### config.mk
export PLATFORM = asap7
export DESIGN_NAME = quad_step_decoder
export DESIGN_NICKNAME = d
export VERILOG_FILES = /design/src/rtl/quad_step_decoder.sv
export SDC_FILE = /design/constraint.sdc
export NUM_CORES = 1
export LEC_CHECK = 0
export ABC_AREA = 1
export BUFFER_PORTS_ARGS = -buffer_cell BUFx2_ASAP7_75t_R
export CAP_MARGIN = 20
export CORE_MARGIN = 1.2
export CORE_UTILIZATION = 50
export CORNER = TC
export DETAILED_ROUTE_END_ITERATION = 12
export GPL_ROUTABILITY_DRIVEN = 0
export GPL_TIMING_DRIVEN = 0
export PLACE_DENSITY = 0.72
export SYNTH_ARGS = -nofsm -noshare
export SYNTH_HDL_FRONTEND = slang
export SYNTH_SLANG_ARGS = --single-unit
### constraint.sdc
# times in ps, capacitances in fF
create_clock -name clk -period 480 [get_ports clk]
set_clock_uncertainty 5 [all_clocks]
set_input_delay 96 -clock clk [delete_from_list [all_inputs] [get_ports clk]]
set_output_delay 96 -clock clk [all_outputs]
set_load 0.5 [all_outputs]
### src/rtl/quad_step_decoder.sv
// Quadrature A/B front end: 2-flop sync, per-channel glitch filter, x4 decode to step/up_down, wrapping position, sticky err.
// Optional index channel enc_z (zeroes position on filtered rising edge) is enabled by defining QUAD_IDX_EN.
module quad_step_decoder #(
  parameter int FILTER_LEN = 3,
  parameter int POS_WIDTH  = 4
) (
  input  logic                 clk,
  input  logic                 reset,
  input  logic                 ena,
  input  logic                 enc_a,
  input  logic                 enc_b,
`ifdef QUAD_IDX_EN
  input  logic                 enc_z,
`endif
  input  logic                 set,
  input  logic [POS_WIDTH-1:0] set_value,
  input  logic                 err_clr,
  output logic                 step,
  output logic                 up_down,
  output logic [POS_WIDTH-1:0] position,
  output logic                 err
);

`ifdef QUAD_IDX_EN
  localparam int NCH = 3;
`else
  localparam int NCH = 2;
`endif

  localparam logic [3:0]           CNT_LAST   = 4'(FILTER_LEN - 1);
  localparam logic [4:0]           BLANK_INIT = 5'(FILTER_LEN + 2);
  localparam logic [POS_WIDTH-1:0] POS_ONE    = POS_WIDTH'(1);

  // Channel index: 0 = A, 1 = B, 2 = Z (index build only)
  logic [NCH-1:0] raw;
  logic [NCH-1:0] sync1;
  logic [NCH-1:0] sync2;
  logic [NCH-1:0] filt;
  logic [NCH-1:0] prev;
  logic [3:0]     cnt [NCH];
  logic [4:0]     blank;

`ifdef QUAD_IDX_EN
  assign raw = {enc_z, enc_b, enc_a};
`else
  assign raw = {enc_b, enc_a};
`endif

  always_ff @(posedge clk) begin
    if (reset) begin
      sync1 <= '0;
      sync2 <= '0;
      filt  <= '0;
      prev  <= '0;
      blank <= BLANK_INIT;
      for (int i = 0; i < NCH; i++) cnt[i] <= '0;
    end else begin
      sync1 <= raw;
      sync2 <= sync1;
      prev  <= filt;
      if (blank != 5'd0) blank <= blank - 5'd1;
      for (int i = 0; i < NCH; i++) begin
        // During blanking the filter is bypassed so filt settles on the encoder's rest state
        if (blank != 5'd0) begin
          filt[i] <= sync2[i];
          cnt[i]  <= '0;
        end else if (sync2[i] == filt[i]) begin
          cnt[i]  <= '0;
        end else if (cnt[i] == CNT_LAST) begin
          filt[i] <= sync2[i];
          cnt[i]  <= '0;
        end else begin
          cnt[i]  <= cnt[i] + 4'd1;
        end
      end
    end
  end

  logic [1:0] ab_diff;
  logic       live;
  logic       legal;
  logic       illegal;
  logic       dir;
  logic       step_nxt;
  logic       err_set;
  logic       idx_zero;

  always_comb begin
    ab_diff  = filt[1:0] ^ prev[1:0];
    live     = ena && (blank == 5'd0);
    legal    = ab_diff[0] ^ ab_diff[1];
    illegal  = ab_diff[0] & ab_diff[1];
    // A leads B when going up: new A differs from old B
    dir      = filt[0] ^ prev[1];
    step_nxt = live & legal;
    err_set  = live & illegal;
`ifdef QUAD_IDX_EN
    idx_zero = live & filt[2] & ~prev[2];
`else
    idx_zero = 1'b0;
`endif
  end

  always_ff @(posedge clk) begin
    if (reset) begin
      step     <= 1'b0;
      up_down  <= 1'b0;
      position <= '0;
      err      <= 1'b0;
    end else begin
      step <= step_nxt;
      if (step_nxt) up_down <= dir;
      if (set)
        position <= set_value;
      else if (idx_zero)
        position <= '0;
      else if (step_nxt)
        position <= dir ? position + POS_ONE : position - POS_ONE;
      if (err_set)
        err <= 1'b1;
      else if (err_clr)
        err <= 1'b0;
    end
  end

endmodule
Word-level counts from Yosys, hierarchy flattened
Memories as Yosys holds them, arrays and structs flattened.
Index checks and enable logic that the tools add are counted.
{"block": "word_totals", "output_inout_bits": 7, "in_bits": 11, "mem_count": 1, "elab_cells": 97, "ramBits": 8, "register_bits": 20}
{"block": "classes", "eq_ne": 6, "add_sub_neg": 5, "muxes": 52, "bitwise": 14, "reduce_logical": 9}
{"name": "cnt", "words": 2, "word_bits": 4, "read_ports": 2, "rd_ports_with_merged_regs": 0, "wr": 2, "line": "40", "rtl": "logic [3:0] cnt [NCH];"}
{"cell": "2-to-1 mux 4 bit", "count": 11}
{"cell": "2-to-1 mux 1 bit", "count": 41}
{"cell": "adder 4 x 1 -> 4 bit, second input constant", "count": 3}
{"cell": "== test 4 x 2 -> 1 bit, second input constant", "count": 2}
{"cell": "OR 1 bit", "count": 8}
{"cell": "nonzero test 2 bit", "count": 4}
{"cell": "zero test 5 bit", "count": 1}
{"cell": "nonzero test 5 bit", "count": 1}
{"cell": "subtractor 5 x 1 -> 5 bit, second input constant", "count": 1}
{"cell": "!= test 2 bit, second input constant", "count": 2}
{"cell": "AND reduction 2 bit", "count": 2}
{"cell": "subtractor 4 x 1 -> 4 bit, second input constant", "count": 1}
{"cell": "AND 1 bit", "count": 3}
{"cell": "== test 1 bit", "count": 2}
{"cell": "XOR 1 bit", "count": 2}
{"cell": "XOR 2 bit", "count": 1}
{"cell": "logical AND 1 bit", "count": 1}

Longest topological paths before layout
Gate-level depths: netlist (run 1).
An unclocked memory read counts as a cell.
{"block": "depth", "word_depth": 9, "depth_mapped": 8, "depth_no_buf": 7}

Least setup slack after synthesis (run 1)
No wires, ideal clock.
{"block": "synth_path", "path_kind": "register to register", "from": "register filt[0]", "to": "register position[2]", "path_slack_ps": 221.0, "n_path_buf": 1, "path_stages_with_launch": 9, "t_required_ps": 453.4, "period_less_slack_ps": 259.0, "arrival_time_ps": 232.5, "setup_ps": 21.6, "cell_sequence": "DFFHQNx1 BUFx6f XNOR2x2 FAx1 XOR2x2 XOR2x2 NOR2x1 AOI21x1 AOI21x1"}
{"block": "synth_between", "elab_chain_len": 4, "word_cells_on_any_way": 8, "cone_classes": "3 x mux; 4 x bitwise; 1 x reduce/logical"}
{"item": "from (decl)", "line": "38", "rtl": "logic [NCH-1:0] filt;"}
{"item": "from (signal, indexed assignment)", "line": "65", "rtl": "filt[i] <= sync2[i];"}
{"item": "from (signal, indexed assignment)", "line": "70", "rtl": "filt[i] <= sync2[i];"}
{"item": "XOR 1 bit or XOR 2 bit (tied branches)", "line": "94, 89"}
{"item": "2-to-1 mux 4 bit or XOR 1 bit (tied branches)", "line": "118, 91"}
{"item": "2-to-1 mux 4 bit or AND 1 bit (tied branches)", "line": "117, 95"}
{"item": "2-to-1 mux 4 bit or nonzero test 2 bit (tied branches)"}
{"item": "to (signal assigned)", "line": "114", "rtl": "position <= set_value;"}
{"item": "to (signal assigned)", "line": "118", "rtl": "position <= dir ? position + POS_ONE : position - POS_ONE;"}
{"item": "to (decl)", "line": "20", "rtl": "output logic [POS_WIDTH-1:0] position,"}
Several ways; a longest one is shown, not always the timed one. The select of a mux whose other input is x is not followed.
A chain may end at the register's enable or synchronous reset.

Final worst setup path (run 1)
{"block": "layout_path", "from": "register position[0]", "to": "output position[0]"}
No word-level cell between the ends.

==> insert_results.sql, run 1 <==
INSERT INTO impl_metrics (metric_group, metric, value, unit) VALUES
('worst_setup_path', 'worst_setup_path_type', 'reg2out', ''),
('worst_setup_path', 'cp.required', '379', 'ps'),
('worst_setup_path', 'slowest_stage_cell_crit_path', 'DFFHQNx1_ASAP7_75t_R', ''),
('floorplanning', 'chipWidth', '8.61', 'microns'),
('power_and_ir_drop', 'p_sw_share', '27.6', '%'),
('placement', 'port-buffer-count', '17', ''),
('worst_setup_path', 'r2r_slack', '210', 'ps'),
('sta', 'setup_tns', '0', 'ps'),
('power_and_ir_drop', 'vdd.ir_drop.worst', '1.99', 'mV'),
('global_routing', 'grt_overflow', '0', ''),
('floorplanning', 'start_util', '52.7', '%'),
('cts', 'h-tree-depth', '1', ''),
('power_and_ir_drop', 'power_per_cell_area', '5790', 'nW/um^2'),
('worst_setup_path', 'cp_top_family', 'flip-flops', ''),
('placement', 'dp.cells', '199', ''),
('final_layout', 'antennaDiodeCount', '0', ''),
('worst_setup_path', 'crit_start_category', 'flip-flop', ''),
('cts', 'cts-resized-gates', '0', ''),
('synthesis', 'mappedNetlistNets', '150', ''),
('worst_setup_path', 'timing.critical_path.cells', 'INVx1 -> BUFx2', ''),
('synthesis', 'synth.cells.most_frequent', 'DFFHQNx1_ASAP7_75t_R (28), INVx1_ASAP7_75t_R (14), AND2x2_ASAP7_75t_R (11)', ''),
('sta', 'final_setup_violation_count', '0', ''),
('floorplanning', 'chipHeight', '8.61', 'microns'),
('synthesis', 'ys_async_sr_fraction', '0', '%'),
('final_layout', 'synthToLayoutAreaGrowth', '14.6', '%'),
('worst_setup_path', 'cp_num_buf_inv', '2', ''),
('synthesis', 'synth_sequential_area_ratio', '42.3', '%'),
('cts', 'clock-sinks', '28', ''),
('power_and_ir_drop', 'power.static_leakage', '18.1', 'nW'),
('routing', 'detailroute.wirelength.m4', '14', 'microns'),
('synthesis', 'ys_dominant_reg_cell', 'DFFHQNx1_ASAP7_75t_R', ''),
('routing', 'detailed_routing_iteration_count_for_the_pre_antenna_repair_pass', '2', ''),
('final_layout', 'fillers', '195', ''),
('synthesis', 'synthCells', '138', ''),
('floorplanning', 'floorplan.rows', '22', ''),
('worst_setup_path', 'crit_path_max_incr_delay', '80', 'ps'),
('global_routing', 'grt_max_degree', '17', ''),
('synthesis', 'ys.warnings.count', '1', ''),
('sta', 'hold_viol', '0', ''),
('final_layout', 'final_cells', '203', ''),
('worst_setup_path', 'timing.rr.start', 'filt[0]', ''),
('hold_path', 'path_category_of_the_worst_min_delay_check', 'reg2reg', ''),
('final_layout', 'drive_gt1_share', '36.5', '%'),
('global_routing', 'grt_usage', '4.47', '%'),
('cts', 'cts_tree', 'done', ''),
('worst_setup_path', 'worst_setup_path_startpoint', 'position[0]', ''),
('worst_setup_path', 'crit-reg2reg-capture', 'position[2]', ''),
('power_and_ir_drop', 'power.combinational.fraction', '19.8', '%'),
('cts', 'ctsLongestPathBuffers', '2', ''),
('hold_path', 'hold_end', 'sync2[0]', ''),
('routing', 'post-route-drc-count', '0', ''),
('hold_path', 'hp-start', 'sync1[0]', ''),
('synthesis', 'post_synth_main_area_contributors', 'DFFHQNx1_ASAP7_75t_R (42%), XOR2x2_ASAP7_75t_R (6.7%), AND2x2_ASAP7_75t_R (5.0%)', ''),
('final_layout', 'layout.nets', '172', ''),
('sta', 'final_max_slew_violation_count', '0', ''),
('sta', 'slew_headroom', '73.6', '%'),
('cts', 'post_cts.repair.setup_buffers', '0', ''),
('power_and_ir_drop', 'p_switching', '0.0354', 'mW'),
('routing', 'postRouteWirelength', '259', 'microns'),
('sta', 'max_clock_freq', '3500', 'MHz'),
('global_routing', 'first_global_vias', '1139', ''),
('sta', 'finalWorstPathRequiredPeriod', '286', 'ps'),
('routing', 'first_iter_violations', '28', ''),
('outcome', 'result_of_the_run', 'finished, final reports clean', ''),
('cts', 'insertion_delay', '52', 'ps'),
('synthesis', 'yosys.cell_count.top_type', 'DFFHQNx1_ASAP7_75t_R', ''),
('worst_setup_path', 'end_kind', 'output port', ''),
('synthesis', 'synth_cell_types', '26', ''),
('routing', 'routed_via_density', '5.59', ''),
('power_and_ir_drop', 'seq_power_share', '58.3', '%'),
('cts', 'clock-root-buffer', 'BUFx2_ASAP7_75t_R', '');
how the worst max path moves through the flow:
stage,slack [ps],end
after floorplan,221,position[2]
after global placement,216,position[2]
after detailed placement,213,position[2]
after CTS,193,position[0]
after global routing,186,position[0]
final,194,position[0]
through the flow:
step	instance area [sq um]	power (mW)	hold slack, ps	util (%)	setup WS [ps]
floorplan	19.3	0.0989	43.9	-	221
global placement	21.8	0.103	44.4	59.6	216
detailed placement	21.8	0.103	45.4	59.6	213
CTS	22.1	0.129	44.7	60.4	193
global route	22.1	0.132	45.8	60.4	186
finish	22.1	0.128	43.7	60.4	194
area by class of cell:
cell class / instances / area (sq um) / area share, %
Inverter: 17 / 0.802 / 3.63
Clock inverter: 1 / 0.0729 / 0.330
Clock buffer: 3 / 0.219 / 0.989
Buffer: 2 / 0.219 / 0.989
Timing Repair Buffer: 17 / 1.24 / 5.61
Multi-Input combinational cell: 91 / 10.1 / 45.7
Tap cell: 44 / 1.28 / 5.80
Sequential cell: 28 / 8.16 / 36.9
placed cells by master (no fill, tap or decap), drive strengths merged:
master,netlist,layout
OR3,6,6
AND4,3,3
AO21,2,2
FA,1,1
XOR2,10,10
DFFHQN,28,28
XNOR2,4,4
OR2,4,4
AOI21,7,7
NOR3,2,2
NAND2,10,10
OA211,1,1
NOR2,10,10
OA21,2,2
BUF,2,22
NAND3,3,3
INV,17,18
AND3,7,7
AND2,11,11
OAI21,8,8
state kept, by name, summed over array words and instances, names as in the netlist:
signal and cells:
step 1, prev 2, position 4, sync1 2, blank 5, sync2 2
up_down 1, filt 2, cnt 8, err 1
power groups by stage:
stage	Combinational, mW	Sequential (mW)	Clock, mW
2_1_floorplan	0.0214	0.0776	0
3_3_place_gp	0.0250	0.0777	0
3_5_place_dp	0.0255	0.0778	0
4_1_cts	0.0256	0.0746	0.0289
5_1_grt	0.0267	0.0748	0.0303
6_report	0.0254	0.0746	0.0280
metal layers:
layer	vias to the layer above	share of wire, %	track usage, %
M1	477	-	-
M7	-	0	0
M2	603	41	9.39
M5	0	2.7	1.47
M6	0	0	0
M3	44	50	9.28
M4	10	5.4	1.47
cells by family (layout without fill, tap and decap cells):
family / count (synthesis) / in the layout / share of synthesized area [%]
AND/OR/NAND/NOR: 56 / 56 / 27.9
flip-flops: 28 / 28 / 42.3
AO/OA/AOI/OAI: 20 / 20 / 11.6
buffers and inverters: 19 / 40 / 5.29
XOR/XNOR: 14 / 14 / 11.8
adder cells (fa/ha/maj): 1 / 1 / 1.06
(Power assumes the default switching activity.)
==> inputs of run 2 (changes only) <==
==> constraint.sdc (replaced) <==
# times in ps, capacitances in fF
create_clock -name clk -period 270 [get_ports clk]
set_clock_uncertainty 5 [all_clocks]
set_input_delay 54 -clock clk [delete_from_list [all_inputs] [get_ports clk]]
set_output_delay 54 -clock clk [all_outputs]
set_load 0.5 [all_outputs]
==> insert_results.sql, run 2 (same netlist as run 1, synthesis figures left out) <==
INSERT INTO impl_metrics (metric_group, metric, value, unit) VALUES
('outcome', 'result_of_the_run', 'finished, final reports clean', ''),
('worst_setup_path', 'cp.required', '302', 'ps'),
('final_layout', 'most-common-layout-cells', 'DFFHQNx1_ASAP7_75t_R (28), BUFx2_ASAP7_75t_R (21), INVx1_ASAP7_75t_R (14)', ''),
('sta', 'setup_tns', '0', 'ps'),
('worst_setup_path', 'cp_top_family', 'XOR/XNOR gates', ''),
('final_layout', 'number_of_flip_flops_under_the_largest_register_name', '8', ''),
('final_layout', 'final_cells', '207', ''),
('cts', 'cts-resized-gates', '0', ''),
('cts', 'h-tree-depth', '1', ''),
('worst_setup_path', 'cp_num_buf_inv', '0', ''),
('cts', 'clock-root-buffer', 'BUFx2_ASAP7_75t_R', ''),
('power_and_ir_drop', 'vdd.ir_drop.worst', '3.54', 'mV'),
('sta', 'final_critical_path_setup_slack', '11.0', 'ps'),
('floorplanning', 'io_pins', '18', ''),
('cts', 'cts_tree', 'done', ''),
('final_layout', 'drive_gt1_share', '38.0', '%'),
('final_layout', 'layout.nets', '176', ''),
('sta', 'finalCritPeriodShare', '95.9', '%'),
('power_and_ir_drop', 'power_per_cell_area', '10200', 'nW/um^2'),
('floorplanning', 'area_of_the_die', '74.1', 'sq um'),
('sta', 'fin_worst_hold_slack', '7.66', 'ps'),
('floorplanning', 'start_util', '52.7', '%'),
('cts', 'cts-buffers-inserted', '3', ''),
('global_routing', 'grt_max_degree', '17', ''),
('worst_setup_path', 'crit_path_max_incr_delay', '71', 'ps'),
('sta', 'hold_viol', '0', ''),
('routing', 'wl_per_cell', '1.26', 'microns'),
('worst_setup_path', 'crit_start_category', 'flip-flop', ''),
('global_routing', 'first_global_vias', '1141', ''),
('placement', 'dp.cells', '199', ''),
('global_routing', 'grt_overflow', '0', ''),
('placement', 'place_area', '21.8', 'sq um'),
('sta', 'final_setup_violation_count', '0', ''),
('final_layout', 'synthToLayoutAreaGrowth', '16.4', '%'),
('cts', 'cts.hold.buffers_added', '0', ''),
('sta', 'rsz0062_at_grt', 'false', ''),
('hold_path', 'path_category_of_the_worst_min_delay_check', 'in2reg', ''),
('worst_setup_path', 'timing.critical_path.cells', 'XNOR2x2 -> FAx1 -> XOR2x2 -> XOR2x2 -> NOR2x1 -> AOI21x1 -> AOI21x1', ''),
('final_layout', 'top_register_by_number_of_flip_flops', 'cnt', ''),
('global_routing', 'grt_usage', '4.52', '%'),
('routing', 'detailed_routing_iteration_count_for_the_pre_antenna_repair_pass', '2', ''),
('global_routing', 'wire_length_of_the_first_global_routing_pass', '454', 'microns'),
('worst_setup_path', 'worstPathMaxFanout', '3', ''),
('routing', 'drtAntennaViolNets', '0', ''),
('routing', 'first_iter_violations', '19', ''),
('final_layout', 'antennaDiodeCount', '0', ''),
('cts', 'clk_pin_slew_worst_paths', '47', 'ps'),
('worst_setup_path', 'slowest_stage_cell_crit_path', 'DFFHQNx1_ASAP7_75t_R', ''),
('cts', 'insertion_delay', '52', 'ps'),
('routing', 'post-route-drc-count', '0', ''),
('worst_setup_path', 'worst-endpoint-arrival', '291', 'ps'),
('worst_setup_path', 'end_kind', 'flip-flop', ''),
('final_layout', 'stdcell_area', '22.5', 'sq um'),
('floorplanning', 'chipHeight', '8.61', 'microns'),
('routing', 'routed_via_density', '5.53', ''),
('cts', 'clock-sinks', '28', ''),
('flow_run', 'max_cap_violations', '0', ''),
('routing', 'num_vias', '1144', ''),
('sta', 'tightest_slew', '84.7', 'ps'),
('cts', 'ctsLongestPathBuffers', '2', ''),
('floorplanning', 'chipWidth', '8.61', 'microns'),
('final_layout', 'final_common_cell', 'DFFHQNx1_ASAP7_75t_R', ''),
('sta', 'max_clock_freq', '3860', 'MHz'),
('worst_setup_path', 'worst_setup_path_type', 'reg2reg', ''),
('placement', 'port-buffer-count', '17', ''),
('placement', 'place_hpwl', '213', 'microns'),
('final_layout', 'biggestRegsByFlops', 'cnt (8), blank (5), position (4)', ''),
('routing', 'postRouteWirelength', '261', 'microns'),
('power_and_ir_drop', 'power.static_leakage', '18.8', 'nW'),
('sta', 'slew_headroom', '73.5', '%'),
('sta', 'finalWorstPathRequiredPeriod', '259', 'ps'),
('sta', 'final_max_slew_violation_count', '0', ''),
('floorplanning', 'floorplan.rows', '22', ''),
('floorplanning', 'core_area', '36.6', 'sq um'),
('placement', 'pre_cts_slack', '2.71', 'ps'),
('worst_setup_path', 'r2r_slack', '11', 'ps');
## run 2: cell count changes in the layout (fill, tap and decap cells not counted)
cell / delta
BUFx3_ASAP7_75t_R: +4
## run 2: path summary, 6_finish.rpt
path                               start  cells after the start          end
worst max-delay path             prev[1]                      7  position[2]
worst min-delay path               enc_b                      2     sync1[1]
worst max register to register   prev[1]                      7  position[2]
worst min register to register  sync1[0]                      1     sync2[0]
## run 2: per-stage QoR
step	power, mW	utilization [%]
2_1_floorplan	0.176	-
3_3_place_gp	0.183	59.6
3_5_place_dp	0.184	59.6
4_1_cts	0.230	60.7
5_1_grt	0.236	61.4
6_report	0.229	61.4
## run 2: final cells by class
cell class                      instances  area, sq um
Buffer                                  2        0.219
Inverter                               17        0.802
Fill cell                             196         14.1
Multi-Input combinational cell         91         10.1
Tap cell                               44         1.28
Timing Repair Buffer                   21         1.59
Clock inverter                          1       0.0729
Sequential cell                        28         8.16
Clock buffer                            3        0.219
## run 2: per-layer routing
metal	wire length [microns]	track usage, %	vias up
M1	-	-	485
M3	131	9.40	48
M2	109	9.49	601
M6	0	0	0
M5	7	1.47	0
M4	13	1.47	10
M7	0	0	-
## run 2: what timing repair did
| action | CTS | global route |
|---|---|---|
| pin swaps | 2 | 1 |
| setup endpoints to repair | 1 | 1 |
| setup buffers | 1 | 3 |
## run 2: report_power, final
part / internal, mW / switching [mW] / total (mW)
clock network: 0.0132 / 0.0365 / 0.0498
logic: 0.0249 / 0.0219 / 0.0468
registers: 0.128 / 0.00478 / 0.133
total: 0.166 / 0.0632 / 0.229
==> inputs of run 3 (changes only) <==
--- a/config.mk
+++ b/config.mk
@@ -8,6 +8,7 @@
 export ABC_AREA = 1
 export BUFFER_PORTS_ARGS = -buffer_cell BUFx2_ASAP7_75t_R
 export CAP_MARGIN = 20
+export CORE_ASPECT_RATIO = 2
 export CORE_MARGIN = 1.2
 export CORE_UTILIZATION = 50
 export CORNER = TC
==> constraint.sdc (replaced) <==
# times in ps, capacitances in fF
create_clock -name clk -period 240 [get_ports clk]
set_clock_uncertainty 5 [all_clocks]
set_input_delay 48 -clock clk [delete_from_list [all_inputs] [get_ports clk]]
set_output_delay 48 -clock clk [all_outputs]
set_load 0.5 [all_outputs]
==> insert_results.sql, run 3 (same netlist as run 1, synthesis figures left out) <==
INSERT INTO impl_metrics (metric_group, metric, value, unit) VALUES
('global_routing', 'grt_usage', '5.54', '%'),
('final_layout', 'top_register_by_number_of_flip_flops', 'cnt', ''),
('floorplanning', 'start_util', '53.3', '%'),
('routing', 'routed_via_density', '5.05', ''),
('power_and_ir_drop', 'power.combinational.fraction', '21.4', '%'),
('worst_setup_path', 'crit-reg2reg-capture', 'position[2]', ''),
('worst_setup_path', 'worst-endpoint-arrival', '282', 'ps'),
('routing', 'post-route-drc-count', '0', ''),
('worst_setup_path', 'cp.required', '272', 'ps'),
('power_and_ir_drop', 'p_sw_share', '26.8', '%'),
('sta', 'final_setup_violation_count', '4', ''),
('routing', 'wl_per_cell', '1.34', 'microns'),
('power_and_ir_drop', 'power_per_cell_area', '11300', 'nW/um^2'),
('floorplanning', 'core_area', '36.2', 'sq um'),
('cts', 'cts-resized-gates', '0', ''),
('outcome', 'result_of_the_run', 'complete, but fails checks', ''),
('placement', 'pre_cts_slack', '-27.8', 'ps'),
('cts', 'cts-buffers-inserted', '3', ''),
('hold_path', 'path_category_of_the_worst_min_delay_check', 'in2reg', ''),
('routing', 'detailroute.wirelength.m4', '16', 'microns'),
('worst_setup_path', 'r2r_slack', '-10', 'ps'),
('sta', 'finalCritPeriodShare', '104', '%'),
('global_routing', 'grt_overflow', '0', ''),
('placement', 'place_hpwl', '246', 'microns'),
('sta', 'tightest_slew', '84.1', 'ps'),
('cts', 'clk_pin_slew_worst_paths', '46', 'ps'),
('cts', 'h-tree-depth', '1', ''),
('worst_setup_path', 'end_kind', 'flip-flop', ''),
('power_and_ir_drop', 'seq_power_share', '55.8', '%'),
('final_layout', 'drive_gt1_share', '40.6', '%'),
('worst_setup_path', 'timing.rr.start', 'prev[1]', ''),
('power_and_ir_drop', 'vdd.ir_drop.worst', '3.60', 'mV'),
('routing', 'postRouteWirelength', '312', 'microns'),
('floorplanning', 'chipHeight', '11.2', 'microns'),
('worst_setup_path', 'worstPathMaxFanout', '2', ''),
('cts', 'clock-sinks', '28', ''),
('worst_setup_path', 'timing.critical_path.cells', 'XNOR2x2 -> FAx1 -> XOR2x2 -> XOR2x2 -> NOR2x1 -> AOI21x1 -> AOI21x1', ''),
('worst_setup_path', 'crit_end', 'position[2]', ''),
('routing', 'num_vias', '1171', ''),
('sta', 'rsz0062_at_grt', 'true', ''),
('final_layout', 'biggestRegsByFlops', 'cnt (8), blank (5), position (4)', ''),
('sta', 'finalWorstPathRequiredPeriod', '250', 'ps'),
('final_layout', 'stdcell_area', '23.5', 'sq um'),
('worst_setup_path', 'worst_setup_path_type', 'reg2reg', ''),
('sta', 'final_critical_path_setup_slack', '-9.97', 'ps'),
('worst_setup_path', 'worst_setup_path_startpoint', 'prev[1]', ''),
('placement', 'place_area', '22.3', 'sq um'),
('sta', 'max_clock_freq', '4000', 'MHz'),
('sta', 'hold_viol', '0', ''),
('power_and_ir_drop', 'power.static_leakage', '19.6', 'nW'),
('global_routing', 'wire_length_of_the_first_global_routing_pass', '523', 'microns'),
('power_and_ir_drop', 'p_switching', '0.0714', 'mW'),
('floorplanning', 'io_pins', '18', ''),
('final_layout', 'antennaDiodeCount', '0', ''),
('worst_setup_path', 'crit_start_category', 'flip-flop', ''),
('outcome', 'failed_checks', 'setup timing', ''),
('power_and_ir_drop', 'p_clk_share', '22.8', '%'),
('final_layout', 'fillers', '216', ''),
('floorplanning', 'area_of_the_die', '75.9', 'sq um'),
('worst_setup_path', 'slowest_stage_cell_crit_path', 'DFFHQNx1_ASAP7_75t_R', ''),
('routing', 'routed_length_on_m2', '96', 'microns'),
('routing', 'drtAntennaViolNets', '0', ''),
('floorplanning', 'chipWidth', '6.79', 'microns'),
('final_layout', 'layout.nets', '183', ''),
('final_layout', 'most-common-layout-cells', 'DFFHQNx1_ASAP7_75t_R (28), BUFx2_ASAP7_75t_R (23), INVx1_ASAP7_75t_R (14)', ''),
('global_routing', 'grt_max_degree', '16', ''),
('sta', 'final_max_slew_violation_count', '0', ''),
('cts', 'ctsLongestPathBuffers', '2', ''),
('cts', 'insertion_delay', '52', 'ps'),
('power_and_ir_drop', 'p_int', '0.195', 'mW'),
('routing', 'first_iter_violations', '19', ''),
('cts', 'clock-root-buffer', 'BUFx2_ASAP7_75t_R', ''),
('flow_run', 'max_cap_violations', '0', ''),
('routing', 'm3WireLength', '191', 'microns'),
('final_layout', 'regArea', '8.16', 'sq um'),
('final_layout', 'final_common_cell', 'DFFHQNx1_ASAP7_75t_R', ''),
('final_layout', 'area_of_the_multi_input_gates', '10.1', 'sq um'),
('global_routing', 'first_global_vias', '1245', ''),
('final_layout', 'number_of_flip_flops_under_the_largest_register_name', '8', ''),
('placement', 'port-buffer-count', '17', ''),
('worst_setup_path', 'timing.reg2reg.worst_path_depth', '7', ''),
('routing', 'detailed_routing_iteration_count_for_the_pre_antenna_repair_pass', '2', ''),
('final_layout', 'synthToLayoutAreaGrowth', '22.1', '%'),
('floorplanning', 'floorplan.rows', '31', ''),
('sta', 'slew_headroom', '73.7', '%'),
('cts', 'cts_tree', 'done', ''),
('worst_setup_path', 'crit_path_max_incr_delay', '65', 'ps');
## run 3: changes by cell type in the layout (fill, tap and decap cells not counted)
cell                previous run  this run
INVx3_ASAP7_75t_R              2         1
BUFx6f_ASAP7_75t_R             1         0
BUFx2_ASAP7_75t_R             21        23
BUFx3_ASAP7_75t_R              4        10
BUFx4f_ASAP7_75t_R             0         1
## run 3: metal layers
layer	part of all wire, %	GRT usage [%]	up-vias
M1	-	-	498
M2	31	9.21	628
M3	61	13.5	31
M4	5.1	1.51	14
M5	2.6	1.93	0
M6	0	0	0
M7	0	0	-
## run 3: power groups by stage
| stage | sequential, mW | combinational, mW | clock (mW) |
|---|---|---|---|
| 2_1_floorplan | 0.155 | 0.0428 | 0 |
| 3_3_place_gp | 0.155 | 0.0503 | 0 |
| 3_5_place_dp | 0.156 | 0.0512 | 0 |
| 4_1_cts | 0.149 | 0.0545 | 0.0619 |
| 5_1_grt | 0.149 | 0.0597 | 0.0656 |
| 6_report | 0.149 | 0.0569 | 0.0607 |
## run 3: repair_timing
item | 4_1_cts | 5_1_grt
hold buffers | 0 | 2
setup endpoints to repair | 8 | 11
hold endpoints to repair | 0 | 2
setup buffers | 5 | 5
pin swaps | 7 | 12
## run 3: cell type report
cell class,count,area share [%]
Inverter,17,3.41
Tap cell,62,7.68
Buffer,1,0.310
Timing Repair Buffer,29,9.60
Multi-Input combinational cell,91,42.9
Sequential cell,28,34.7
Clock buffer,4,1.42
## run 3: worst min path at each step
stage | startpoint | endpoint | slack (ps) | depth (start not counted)
after floorplan | sync1[0] | sync2[0] | 44 | 1
after global placement | sync1[0] | sync2[0] | 44 | 1
after detailed placement | sync1[0] | sync2[0] | 45 | 1
after CTS | enc_a | sync1[0] | 2 | 2
after global routing | set_value[0] | position[0] | 5 | 3
final | set_value[0] | position[0] | 5 | 3
## run 3: stage by stage
step           setup TNS, ps  hold slack (ps)  std cells  power [mW]  utilization, %
2_1_floorplan          -19.0             43.9        138       0.198               -
3_3_place_gp           -32.6             44.1        217       0.206            61.8
3_5_place_dp           -37.4             44.6        217       0.207            61.8
4_1_cts                -78.2             1.58        226       0.265            63.9
5_1_grt                 -110             4.81        232       0.274            65.1
6_report               -22.1             4.57        232       0.266            65.1
## run 3: worst max-delay path: cells and delay by family, from the launching register on
| kind | cells | cell delay (ps) |
|---|---|---|
| AOI/OAI and AO/OA | 2 | 25 |
| adders and majority gates | 1 | 25 |
| DFF | 1 | 65 |
| xor gates and xnor gates | 3 | 102 |
| and+or+nand+nor | 1 | 12 |
